### src/rtl/fifo_drain_if.sv
// Handshake bundle between the FIFO read port, the drain and the downstream stream.
// Carries out_parity only when FIFO_DRAIN_PARITY_EN is defined.
interface fifo_drain_if #(
    parameter int DATA_WIDTH = 8
);
    logic                  fifo_rd_val;
    logic                  fifo_rd_en;
    logic [DATA_WIDTH-1:0] fifo_rd_data;
    logic                  out_valid;
    logic                  out_ready;
    logic [DATA_WIDTH-1:0] out_data;
    logic                  out_last;
`ifdef FIFO_DRAIN_PARITY_EN
    logic                  out_parity;
`endif

`ifdef FIFO_DRAIN_PARITY_EN
    modport master (
        input  fifo_rd_val,
        output fifo_rd_en,
        input  fifo_rd_data,
        output out_valid,
        input  out_ready,
        output out_data,
        output out_last,
        output out_parity
    );

    modport slave (
        output fifo_rd_val,
        input  fifo_rd_en,
        output fifo_rd_data,
        input  out_valid,
        output out_ready,
        input  out_data,
        input  out_last,
        input  out_parity
    );
`else
    modport master (
        input  fifo_rd_val,
        output fifo_rd_en,
        input  fifo_rd_data,
        output out_valid,
        input  out_ready,
        output out_data,
        output out_last
    );

    modport slave (
        output fifo_rd_val,
        input  fifo_rd_en,
        output fifo_rd_data,
        input  out_valid,
        output out_ready,
        input  out_data,
        input  out_last
    );
`endif
endinterface

### src/rtl/fifo_drain.sv
// FIFO read-side drain: two-entry skid buffer absorbing the one-cycle read latency,
// packetised valid/ready output. Optional even-parity output under FIFO_DRAIN_PARITY_EN.
module fifo_drain #(
    parameter int DATA_WIDTH = 8,
    parameter int PKT_LEN    = 4,
    parameter int CNT_W      = $clog2(PKT_LEN) + 1
) (
    input  logic          clk,
    input  logic          reset,
    fifo_drain_if.master  bus
);

    localparam logic [CNT_W-1:0] LAST_CNT = CNT_W'(PKT_LEN - 1);

    logic                  pend_reg;
    logic [1:0]            occ_reg;
    logic                  wr_ptr_reg;
    logic                  rd_ptr_reg;
    logic [CNT_W-1:0]      word_cnt_reg;
    logic [DATA_WIDTH-1:0] skid_reg [2];

    logic                  pop;
    logic                  capture;
    logic                  credit_ok;
    logic [2:0]            committed;
    logic [1:0]            occ_next;
    logic [CNT_W-1:0]      word_cnt_next;

    assign bus.out_valid = (occ_reg != 2'd0);
    assign bus.out_data  = skid_reg[rd_ptr_reg];
    assign bus.out_last  = bus.out_valid & (word_cnt_reg == LAST_CNT);

    assign pop     = bus.out_valid & bus.out_ready;
    assign capture = pend_reg;

    // Words held plus the one in flight must stay below 2 after this cycle's pop,
    // so the buffer can never be overrun; out_ready feeds this path combinationally.
    assign committed  = {1'b0, occ_reg} + {2'b00, pend_reg};
    assign credit_ok  = committed < (3'd2 + {2'b00, pop});
    assign bus.fifo_rd_en = bus.fifo_rd_val & reset & credit_ok;

    assign occ_next      = occ_reg + {1'b0, capture} - {1'b0, pop};
    assign word_cnt_next = (word_cnt_reg == LAST_CNT) ? '0 : word_cnt_reg + 1'b1;

    always_ff @(posedge clk or negedge reset) begin
        if (!reset) begin
            pend_reg     <= 1'b0;
            occ_reg      <= 2'd0;
            wr_ptr_reg   <= 1'b0;
            rd_ptr_reg   <= 1'b0;
            word_cnt_reg <= '0;
        end else begin
            pend_reg <= bus.fifo_rd_en;
            occ_reg  <= occ_next;
            if (capture) begin
                wr_ptr_reg <= ~wr_ptr_reg;
            end
            if (pop) begin
                rd_ptr_reg   <= ~rd_ptr_reg;
                word_cnt_reg <= word_cnt_next;
            end
        end
    end

    // Storage is cleared on reset so out_data reads 0 while idle after reset.
    for (genvar gi = 0; gi < 2; gi++) begin : g_skid
        always_ff @(posedge clk or negedge reset) begin
            if (!reset) begin
                skid_reg[gi] <= '0;
            end else if (capture && (wr_ptr_reg == 1'(gi))) begin
                skid_reg[gi] <= bus.fifo_rd_data;
            end
        end
    end

`ifdef FIFO_DRAIN_PARITY_EN
    assign bus.out_parity = bus.out_valid & (^bus.out_data);
`endif

endmodule

### src/flat_wrapper.sv
// flat-port wrapper written by rule: the top's interface ports become plain ports
module fifo_drain_flat 
#(
    parameter int DATA_WIDTH = 8,
    parameter int PKT_LEN    = 4,
    parameter int CNT_W      = $clog2(PKT_LEN) + 1
)
  (clk, reset, bus_fifo_rd_val, bus_fifo_rd_en, bus_fifo_rd_data, bus_out_valid, bus_out_ready, bus_out_data, bus_out_last);
  fifo_drain_if #(.DATA_WIDTH(DATA_WIDTH)) bus_i ();
  input  logic clk;
  input  logic reset;
  input wire logic [$bits(bus_i.fifo_rd_val)-1:0] bus_fifo_rd_val;
  output wire logic [$bits(bus_i.fifo_rd_en)-1:0] bus_fifo_rd_en;
  input wire logic [$bits(bus_i.fifo_rd_data)-1:0] bus_fifo_rd_data;
  output wire logic [$bits(bus_i.out_valid)-1:0] bus_out_valid;
  input wire logic [$bits(bus_i.out_ready)-1:0] bus_out_ready;
  output wire logic [$bits(bus_i.out_data)-1:0] bus_out_data;
  output wire logic [$bits(bus_i.out_last)-1:0] bus_out_last;
  assign bus_i.fifo_rd_val = bus_fifo_rd_val;
  assign bus_fifo_rd_en = bus_i.fifo_rd_en;
  assign bus_i.fifo_rd_data = bus_fifo_rd_data;
  assign bus_out_valid = bus_i.out_valid;
  assign bus_i.out_ready = bus_out_ready;
  assign bus_out_data = bus_i.out_data;
  assign bus_out_last = bus_i.out_last;
  fifo_drain #(.DATA_WIDTH(DATA_WIDTH), .PKT_LEN(PKT_LEN), .CNT_W(CNT_W)) u_core (.clk(clk), .reset(reset), .bus(bus_i));
endmodule
### config.mk
export PLATFORM = ihp-sg13g2
export DESIGN_NAME = fifo_drain_flat
export DESIGN_NICKNAME = d
export VERILOG_FILES = /design/src/rtl/fifo_drain_if.sv /design/src/rtl/fifo_drain.sv /design/src/flat_wrapper.sv
export SDC_FILE = /design/constraint.sdc
export NUM_CORES = 1
export LEC_CHECK = 0
export BUFFER_PORTS_ARGS = -buffer_cell sg13g2_buf_2
export CAP_MARGIN = 25
export CELL_PAD_IN_SITES_DETAIL_PLACEMENT = 1
export CELL_PAD_IN_SITES_GLOBAL_PLACEMENT = 2
export CORE_ASPECT_RATIO = 0.9
export CORE_MARGIN = 25
export CORE_UTILIZATION = 25
export CTS_BUF_LIST = sg13g2_buf_8
export DETAILED_ROUTE_END_ITERATION = 7
export PLACE_DENSITY = 0.54
export SLEW_MARGIN = 20
export SYNTH_ARGS = -nofsm -noshare
export SYNTH_HDL_FRONTEND = slang
export SYNTH_SLANG_ARGS = --single-unit
### constraint.sdc
create_clock -name clk -period 1 [get_ports clk]
set_clock_uncertainty 0.05 [all_clocks]
set_input_delay 0.2 -clock clk [delete_from_list [all_inputs] [get_ports clk]]
set_output_delay 0.2 -clock clk [all_outputs]
set_load 0.01 [all_outputs]
==> flow_metrics.py, run 1 <==
metrics = {
    "status": {
        "outcome": "complete, no violations",
    },
    "timing": {
        "worst_tran_pin_value_ps": 200,
        "max-slew-margin-rel_pct": 92.0,
        "report.final.setup_viol": 0,
        "grt_setup_unrepaired": "yes",
        "final_min_period_over_clock_period_pct": 98.0,
        "report.final.slew_viol_count": 0,
        "finalHoldViolCount": 0,
        "fanout_violations": 0,
        "timing.fmax_mhz": 1020,
        "worst_hold_slack_ps": 173,
        "period_minus_slack_ps": 980,
    },
    "finish": {
        "final_design_area_no_fill_sq_um": 2330,
        "core_utilization_of_the_finished_layout_pct": 31.9,
        "area.growth.synth_to_final_pct": 20.3,
        "post_route_cells_drive_above_1_share_pct": 34.8,
        "largest_register_ff_count": 16,
        "finish.net_count": 126,
        "insertedDiodeCount": 0,
    },
    "route": {
        "detail_route.wl_per_cell_microns": 29.6,
        "drt_iter0_markers": 19,
        "vias_per_cell": 5.76,
        "post_route_ant_nets": 0,
        "drc_errors": 0,
        "detail_route.wirelength_microns": 3320,
        "drtPass1Iterations": 2,
        "routed-via-count": 645,
    },
    "logic_synthesis": {
        "synth_compound_area_share_pct": 1.59,
        "post_synth_xor_area_fraction_pct": 3.75,
        "dominant_cell_type_by_area_after_synthesis": "dfrbpq_1",
        "post_synth_mux_area_share_pct": 22.5,
        "synth_seq_cells": 24,
        "netlist_instances": 76,
        "synth-simple-area-share_pct": 8.61,
        "synth-seq-area-share_pct": 60.7,
        "synth.distinct_cells": 19,
        "ys_warn_count": 1,
        "ys_top_cells_by_count": "dfrbpq_1 (24), mux2_1 (24), xnor2_1 (4), nand3_1 (3), nor2b_1 (3)",
        "syn-cell-area_sq_um": 1940,
        "largest_family_of_logic_cells_by_synthesized_area": "multiplexers",
        "avgSynthCellArea_sq_um": 25.5,
        "yosys_most_used_dff": "dfrbpq_1",
        "netlist.area_leader.share_pct": 60.7,
        "syn_nets": 88,
        "synth_top_cells_by_area": "dfrbpq_1 (61%), mux2_1 (22%), xnor2_1 (3.0%)",
    },
    "flow_run": {
        "maxCapViolCount": 0,
    },
    "clocking": {
        "cts.sink_count": 24,
        "cts-root-buf": "buf_8",
        "cts-root-to-sink-buffers": 2,
        "cts_max_level": 2,
        "clk_pin_slew_worst_setup_hold_paths_ps": 30,
        "cts-buffers-inserted": 5,
        "tritoncts_clock_tree": "built",
        "worst_skew_pair.late_latency_ps": 140,
    },
    "floorplanning": {
        "starting_utilization_of_the_core_area_pct": 26.5,
        "fp.dieW_microns": 143,
        "placementRows": 21,
        "num_io_pins": 23,
        "core_region_area_sq_um": 7320,
        "n_tap_cell": 0,
        "die_y_microns": 134,
        "die_area_sq_um": 19100,
    },
    "worst_setup_path": {
        "timing.critical_path.required_ps": 750,
        "critPathMaxFanout": 5,
        "endpoint_kind": "output pin",
        "reg2reg_from": "u_core.capture",
        "critPathArrivalTime_ps": 730,
        "worst_path_class_setup": "reg2out",
        "worst_setup_path_startpoint": "u_core.capture",
        "setup.worst_path.start_class": "flip-flop",
    },
    "global_route": {
        "via_count_of_the_first_global_routing_pass": 743,
        "grt_first_pass_wirelength_microns": 5030,
        "global_route.overflow_total": 0,
        "track_usage_pct": 2.53,
        "most_crowded_layer_gr": "Metal2",
        "grt_start_max_net_pins": 9,
        "grt.metal4_usage_pct": 0,
        "grt_use_metal3_pct": 3.82,
        "groute.layer.metal2.usage_pct": 6.59,
        "grt_antenna_before_repair": 0,
    },
    "power": {
        "power.total_mw": 3.57,
        "pwr_density_cell_nw_per_um2": 1530,
        "power.ir.vdd_worst_uv": 7080,
        "leakage_power_nw": 318,
    },
    "placed_design": {
        "hpwlAfterDp_microns": 2580,
        "gp_congestion": 0.484,
        "port-buffer-count": 22,
        "dpl-instance-area_sq_um": 2160,
    },
    "hold_path": {
        "timing.hold.worst.class": "in2reg",
        "timing.hold.worst.start": "bus_fifo_rd_val",
    },
}
-- power breakdown --
group	internal, mW	switching, mW
logic	0.609	0.331
registers	1.87	0.173
clock network	0.368	0.209
total	2.85	0.714
-- worst paths after layout --
| kind | end | slack (ps) | cells past startpoint |
|---|---|---|---|
| min reg2reg | u_core.word_cnt_reg[2] | 220 | 1 |
| min | u_core.capture | 170 | 3 |
| max reg2reg | u_core.skid_reg[8] | 130 | 4 |
| max in group asynchronous | u_core.skid_reg[0] | 430 | 2 |
| max | bus_fifo_rd_en | 20 | 4 |
| min in group asynchronous | u_core.rd_ptr_reg | 380 | 2 |
-- critical path, cell delays in order (launching register included) --
cell	delay (ps)
dfrbpq_2	200
nor2b_1	80
or2_2	140
a21oi_2	80
buf_2	90
-- layout make-up --
| class | instances | area [sq um] |
|---|---|---|
| Fill cell | 502 | 4980 |
| Sequential cell | 24 | 1180 |
| Multi-Input combinational cell | 49 | 711 |
| Timing Repair Buffer | 34 | 321 |
| Clock buffer | 5 | 118 |
-- per-layer routing --
layer   share of wire (%)  wire length (microns)
Metal2                 59                   1960
Metal3                 41                   1360
Metal4              0.060                      2
Metal5                  0                      0
-- stage by stage --
stage	setup WS (ps)	TNS [ps]	std cells
2_1_floorplan	205	0	76
3_3_place_gp	90.0	0	102
3_5_place_dp	64.7	0	102
4_1_cts	-7.55	-7.55	108
5_1_grt	-51.2	-72.9	112
6_report	19.7	0	112
-- kinds of logic (layout without fill, tap and decap cells) --
logic type / after synthesis / count (layout)
simple gates: 17 / 17
flops: 24 / 24
xor+xnor: 5 / 5
mux: 24 / 24
compound gates: 3 / 3
buf+inv: 3 / 39
-- placed cells by master (no fill, tap or decap), drive strengths merged --
cell / count
a21o: 1
xor2: 1
and2: 1
a21oi: 2
nand2b: 1
nor2: 1
nand3: 3
xnor2: 4
mux2: 24
nand4: 1
nand2: 3
dfrbpq: 24
or2: 2
buf: 39
and3: 1
nor2b: 4
-- what timing repair did --
item                                    in CTS  in global routing
hold buffers                                 0                  0
gates resized for setup                      3                  1
pin swaps                                    1                  0
setup buffers                                1                  4
endpoints found under the setup margin       9                  9
endpoints found under the hold margin        0                  0
Power figures use the tool's default switching activity.
==> run 2, diff against run 1 <==
Settings changed: CORE_UTILIZATION 25 to 35, PLACE_DENSITY 0.54 to 0.72.
==> flow_metrics.py, run 2 (same netlist as run 1, synthesis figures left out) <==
metrics = {
    "global_route": {
        "grt_first_pass_wirelength_microns": 5030,
        "grt_start_max_net_pins": 9,
        "track_usage_pct": 3.14,
        "via_count_of_the_first_global_routing_pass": 756,
        "global_route.overflow_total": 0,
        "grt_antenna_before_repair": 0,
    },
    "finish": {
        "num-fill-cells": 343,
        "area.growth.synth_to_final_pct": 20.9,
        "largest_register_ff_count": 16,
        "post_route_cells_drive_above_1_share_pct": 34.8,
        "insertedDiodeCount": 0,
        "final_design_area_no_fill_sq_um": 2340,
        "finish.net_count": 129,
        "final_common_cell": "mux2_1",
        "most_used_cells_in_the_layout_excluding_fill_and_tap_cells": "mux2_1 (24), buf_2 (23), dfrbpq_1 (21)",
    },
    "power": {
        "power.ir.vdd_worst_uv": 11200,
        "seq_power_share_pct": 57.0,
        "comb_power_share_pct": 26.5,
        "pwr_density_cell_nw_per_um2": 1520,
        "netSwitchingFraction_pct": 20.4,
        "power.total_mw": 3.56,
        "power.clock.fraction_pct": 16.6,
        "p_int_mw": 2.83,
        "p_switching_uw": 725,
        "leakage_power_nw": 192,
    },
    "floorplanning": {
        "n_tap_cell": 0,
        "starting_utilization_of_the_core_area_pct": 36.6,
        "fp.dieW_microns": 128,
        "die_area_sq_um": 15500,
        "num_io_pins": 23,
        "die_y_microns": 121,
        "placementRows": 18,
        "core_region_area_sq_um": 5290,
    },
    "timing": {
        "timing.fmax_mhz": 1030,
        "max-slew-margin-rel_pct": 91.0,
        "finalHoldViolCount": 0,
        "period_minus_slack_ps": 969,
        "worst_tran_pin_value_ps": 226,
        "report.final.slew_viol_count": 0,
        "report.final.setup_viol": 0,
        "fanout_violations": 0,
        "final_min_period_over_clock_period_pct": 96.9,
        "grt_setup_unrepaired": "yes",
    },
    "hold_path": {
        "timing.hold.worst.class": "in2reg",
    },
    "route": {
        "detail_route.wirelength_microns": 3390,
        "post_route_ant_nets": 0,
        "detail_route.wl_per_cell_microns": 29.5,
        "routed-via-count": 668,
        "drtPass1Iterations": 3,
        "vias_per_cell": 5.81,
        "drc_errors": 0,
        "drt_iter0_markers": 22,
    },
    "clocking": {
        "cts-root-to-sink-buffers": 2,
        "tritoncts_clock_tree": "built",
        "cts-buffers-inserted": 5,
        "cts.sink_count": 24,
        "cts_hold_buf": 0,
        "clk_pin_slew_worst_setup_hold_paths_ps": 30,
        "worst_skew_pair.late_latency_ps": 140,
        "cts_max_level": 2,
        "cts-root-buf": "buf_8",
    },
    "flow_run": {
        "maxCapViolCount": 0,
    },
    "status": {
        "outcome": "complete, no violations",
    },
    "worst_setup_path": {
        "worst_path_class_setup": "reg2out",
        "endpoint_kind": "output pin",
        "setup.worst_path.start_class": "flip-flop",
        "critPathArrivalTime_ps": 720,
        "critPathMaxFanout": 3,
        "timing.critical_path.required_ps": 750,
    },
    "placed_design": {
        "hpwlAfterDp_microns": 2560,
        "port-buffer-count": 22,
        "dpl-instance-area_sq_um": 2160,
        "gp_congestion": 0.497,
    },
}
## run 2: changes by cell type in the layout (fill, tap and decap cells not counted), sizes merged
cell	previous run	this run
buf	39	42
## run 2: per-layer routing
layer   wire length, microns  GRT usage (%)
Metal5                     0              0
Metal4                     2              0
Metal3                  1320           4.59
Metal2                  2060           8.38
## run 2: layout make-up
type / instances / area, sq um / area share, %
clock buffer: 5 / 118 / 5.03
sequential: 24 / 1180 / 50.4
multi-input combinational: 49 / 711 / 30.4
timing repair buffer: 37 / 332 / 14.2
## run 2: worst paths after layout
| check | depth (start not counted) | slack (ps) | to | startpoint |
|---|---|---|---|---|
| max | 4 | 30 | bus_fifo_rd_en | u_core.capture |
| min | 2 | 210 | u_core.skid_reg[6] | bus_fifo_rd_data[6] |
| min in group asynchronous | 1 | 240 | u_core.wr_ptr_reg | reset |
| max in group asynchronous | 2 | 360 | u_core.skid_reg[1] | reset |
| max reg2reg | 4 | 80 | u_core.skid_reg[12] | u_core.capture |
| min reg2reg | 1 | 220 | u_core.word_cnt_reg[2] | u_core.word_cnt_reg[2] |
## run 2: stage by stage
stage	setup slack [ps]	setup TNS, ps	std cells	hold slack, ps	utilization (%)
after floorplan	205	0	76	205	-
after global placement	89.3	0	103	218	40.7
after detailed placement	44.0	0	103	216	40.7
after CTS	0.204	0	109	169	43.2
after global routing	-17.8	-24.9	115	205	44.3
final	30.5	0	115	209	44.3
## run 2: power by group through the flow
stage | Combinational [mW] | Clock [mW] | Sequential [mW]
2_1_floorplan | 0.626 | 0 | 1.99
3_3_place_gp | 0.904 | 0 | 2.03
3_5_place_dp | 0.928 | 0 | 2.04
4_1_cts | 0.937 | 0.607 | 2.03
5_1_grt | 1.03 | 0.642 | 2.07
6_report | 0.941 | 0.590 | 2.03
## run 2: what timing repair did
item | CTS | global route
setup buffers | 1 | 6
resized for setup | 2 | 4
setup endpoints to repair | 1 | 8
pin swaps | 0 | 5
## run 2: critical path, cell delays in order, from the launching register on
cell      delay [ps]
dfrbpq_2         190
nand2b_1          90
a21o_1           130
a21oi_2           80
buf_2             90
==> run 3, diff against run 2 <==
Settings changed: CORE_MARGIN 25 to 20.
==> flow_metrics.py, run 3 (same netlist as run 1, synthesis figures left out) <==
metrics = {
    "worst_setup_path": {
        "cpMaxStageDelayCell": "dfrbpq_2",
        "endpoint_kind": "output pin",
        "critPathMaxFanout": 4,
        "critPathArrivalTime_ps": 730,
        "setup.worst_path.start_class": "flip-flop",
        "max_stage_delay_on_crit_path_ps": 190,
        "worstPathCellList": "nor2b_2 -> or2_2 -> a21oi_2 -> buf_2",
        "regToRegSetupSlack_ps": 100,
        "worst_path_class_setup": "reg2out",
        "timing.critical_path.required_ps": 750,
    },
    "timing": {
        "period_minus_slack_ps": 980,
        "fanout_violations": 0,
        "report.final.setup_viol": 0,
        "final_min_period_over_clock_period_pct": 98.0,
        "timing.fmax_mhz": 1020,
        "report.final.slew_viol_count": 0,
        "finalHoldViolCount": 0,
        "grt_setup_unrepaired": "yes",
        "finalWorstSetupSlack_ps": 19.7,
        "max-slew-margin-rel_pct": 93.0,
        "worst_hold_slack_ps": 207,
        "worst_tran_pin_value_ps": 175,
    },
    "status": {
        "outcome": "complete, no violations",
    },
    "finish": {
        "area.growth.synth_to_final_pct": 20.4,
        "final_design_area_no_fill_sq_um": 2330,
        "insertedDiodeCount": 0,
        "finish.cell_count_without_fillers": 111,
        "most_used_cells_in_the_layout_excluding_fill_and_tap_cells": "mux2_1 (24), buf_2 (23), dfrbpq_1 (21)",
        "post_route_cells_drive_above_1_share_pct": 37.8,
        "largest_register_ff_count": 16,
        "finish.net_count": 125,
        "final_common_cell": "mux2_1",
    },
    "placed_design": {
        "dp.cells": 101,
        "gp_congestion": 0.500,
        "post_placement_worst_setup_slack_ps": 47.7,
        "port-buffer-count": 22,
        "dpl-instance-area_sq_um": 2160,
        "hpwlAfterDp_microns": 2350,
    },
    "clocking": {
        "tritoncts_clock_tree": "built",
        "clk_pin_slew_worst_setup_hold_paths_ps": 30,
        "cts_hold_buf": 0,
        "worst_skew_pair.late_latency_ps": 140,
        "cts-buffers-inserted": 5,
        "cts-root-buf": "buf_8",
        "cts.sink_count": 24,
        "cts-root-to-sink-buffers": 2,
        "cts_max_level": 2,
    },
    "global_route": {
        "global_route.overflow_total": 0,
        "via_count_of_the_first_global_routing_pass": 721,
        "track_usage_pct": 3.44,
        "grt_antenna_before_repair": 0,
        "grt_start_max_net_pins": 9,
        "grt_first_pass_wirelength_microns": 4810,
    },
    "floorplanning": {
        "starting_utilization_of_the_core_area_pct": 38.5,
        "n_tap_cell": 0,
        "placementRows": 17,
        "num_io_pins": 23,
        "fp.dieW_microns": 118,
        "die_area_sq_um": 13100,
        "core_region_area_sq_um": 5030,
        "die_y_microns": 111,
    },
    "route": {
        "drc_errors": 0,
        "drt_iter0_markers": 21,
        "post_route_ant_nets": 0,
        "routed-via-count": 650,
        "drtPass1Iterations": 4,
        "detail_route.wl_per_cell_microns": 27.5,
        "detail_route.wirelength_microns": 3050,
        "vias_per_cell": 5.86,
    },
    "power": {
        "pwr_density_cell_nw_per_um2": 1510,
        "power.total_mw": 3.52,
        "power.ir.vdd_worst_uv": 9130,
        "leakage_power_nw": 178,
    },
    "flow_run": {
        "maxCapViolCount": 0,
    },
    "hold_path": {
        "timing.hold.worst.class": "in2reg",
    },
}
-- run 3: changes by cell type in the layout (fill, tap and decap cells not counted), sizes merged --
| cell | change |
|---|---|
| buf | -4 |
-- run 3: final timing paths --
check | endpoint | cells past startpoint | start
worst max-delay path | bus_fifo_rd_en | 4 | u_core.capture
worst min-delay path | u_core.skid_reg[2] | 2 | bus_fifo_rd_data[2]
worst max register to register | u_core.skid_reg[8] | 4 | u_core.capture
worst min register to register | u_core.word_cnt_reg[2] | 1 | u_core.word_cnt_reg[2]
max in group asynchronous | u_core.skid_reg[5] | 3 | reset
min in group asynchronous | u_core.wr_ptr_reg | 1 | reset
-- run 3: worst max-delay path, delay by kind of cell, from the launching register on --
| family | cells | cell delay, ps |
|---|---|---|
| buffers and inverters | 1 | 100 |
| AO/OA/AOI/OAI | 1 | 80 |
| AND/OR/NAND/NOR | 2 | 230 |
| flip-flops | 1 | 190 |
-- run 3: routing by layer --
| metal | track usage, % | wire, microns | vias up |
|---|---|---|---|
| Metal1 | - | - | 358 |
| Metal2 | 8.61 | 1690 | 284 |
| Metal3 | 5.52 | 1320 | 8 |
| Metal4 | 0 | 40 | 0 |
| Metal5 | 0 | 0 | - |
-- run 3: final cells by class --
type	instances	area [sq um]
fillers	311	2690
flip-flops and latches	24	1180
multi-input cells	49	715
repair buffers	33	319
clock buffers	5	118
-- run 3: timing repair --
item | 4_1_cts | 5_1_grt
setup buffers | 1 | 4
resized for setup | 5 | 3
gates cloned | 0 | 0
setup endpoints to repair | 9 | 7
pin swaps | 2 | 4
-- run 3: through the flow --
stage	util (%)	TNS, ps
global route	46.4	-10.5
finish	46.4	0
global placement	42.9	0
CTS	45.7	-8.55
floorplan	-	0
detailed placement	42.9	0
-- run 3: power by group --
| group | switching (mW) | internal [mW] | total (mW) |
|---|---|---|---|
| Combinational | 0.328 | 0.582 | 0.910 |
| Sequential | 0.154 | 1.87 | 2.02 |
| Clock | 0.222 | 0.368 | 0.590 |
| Total | 0.704 | 2.82 | 3.52 |
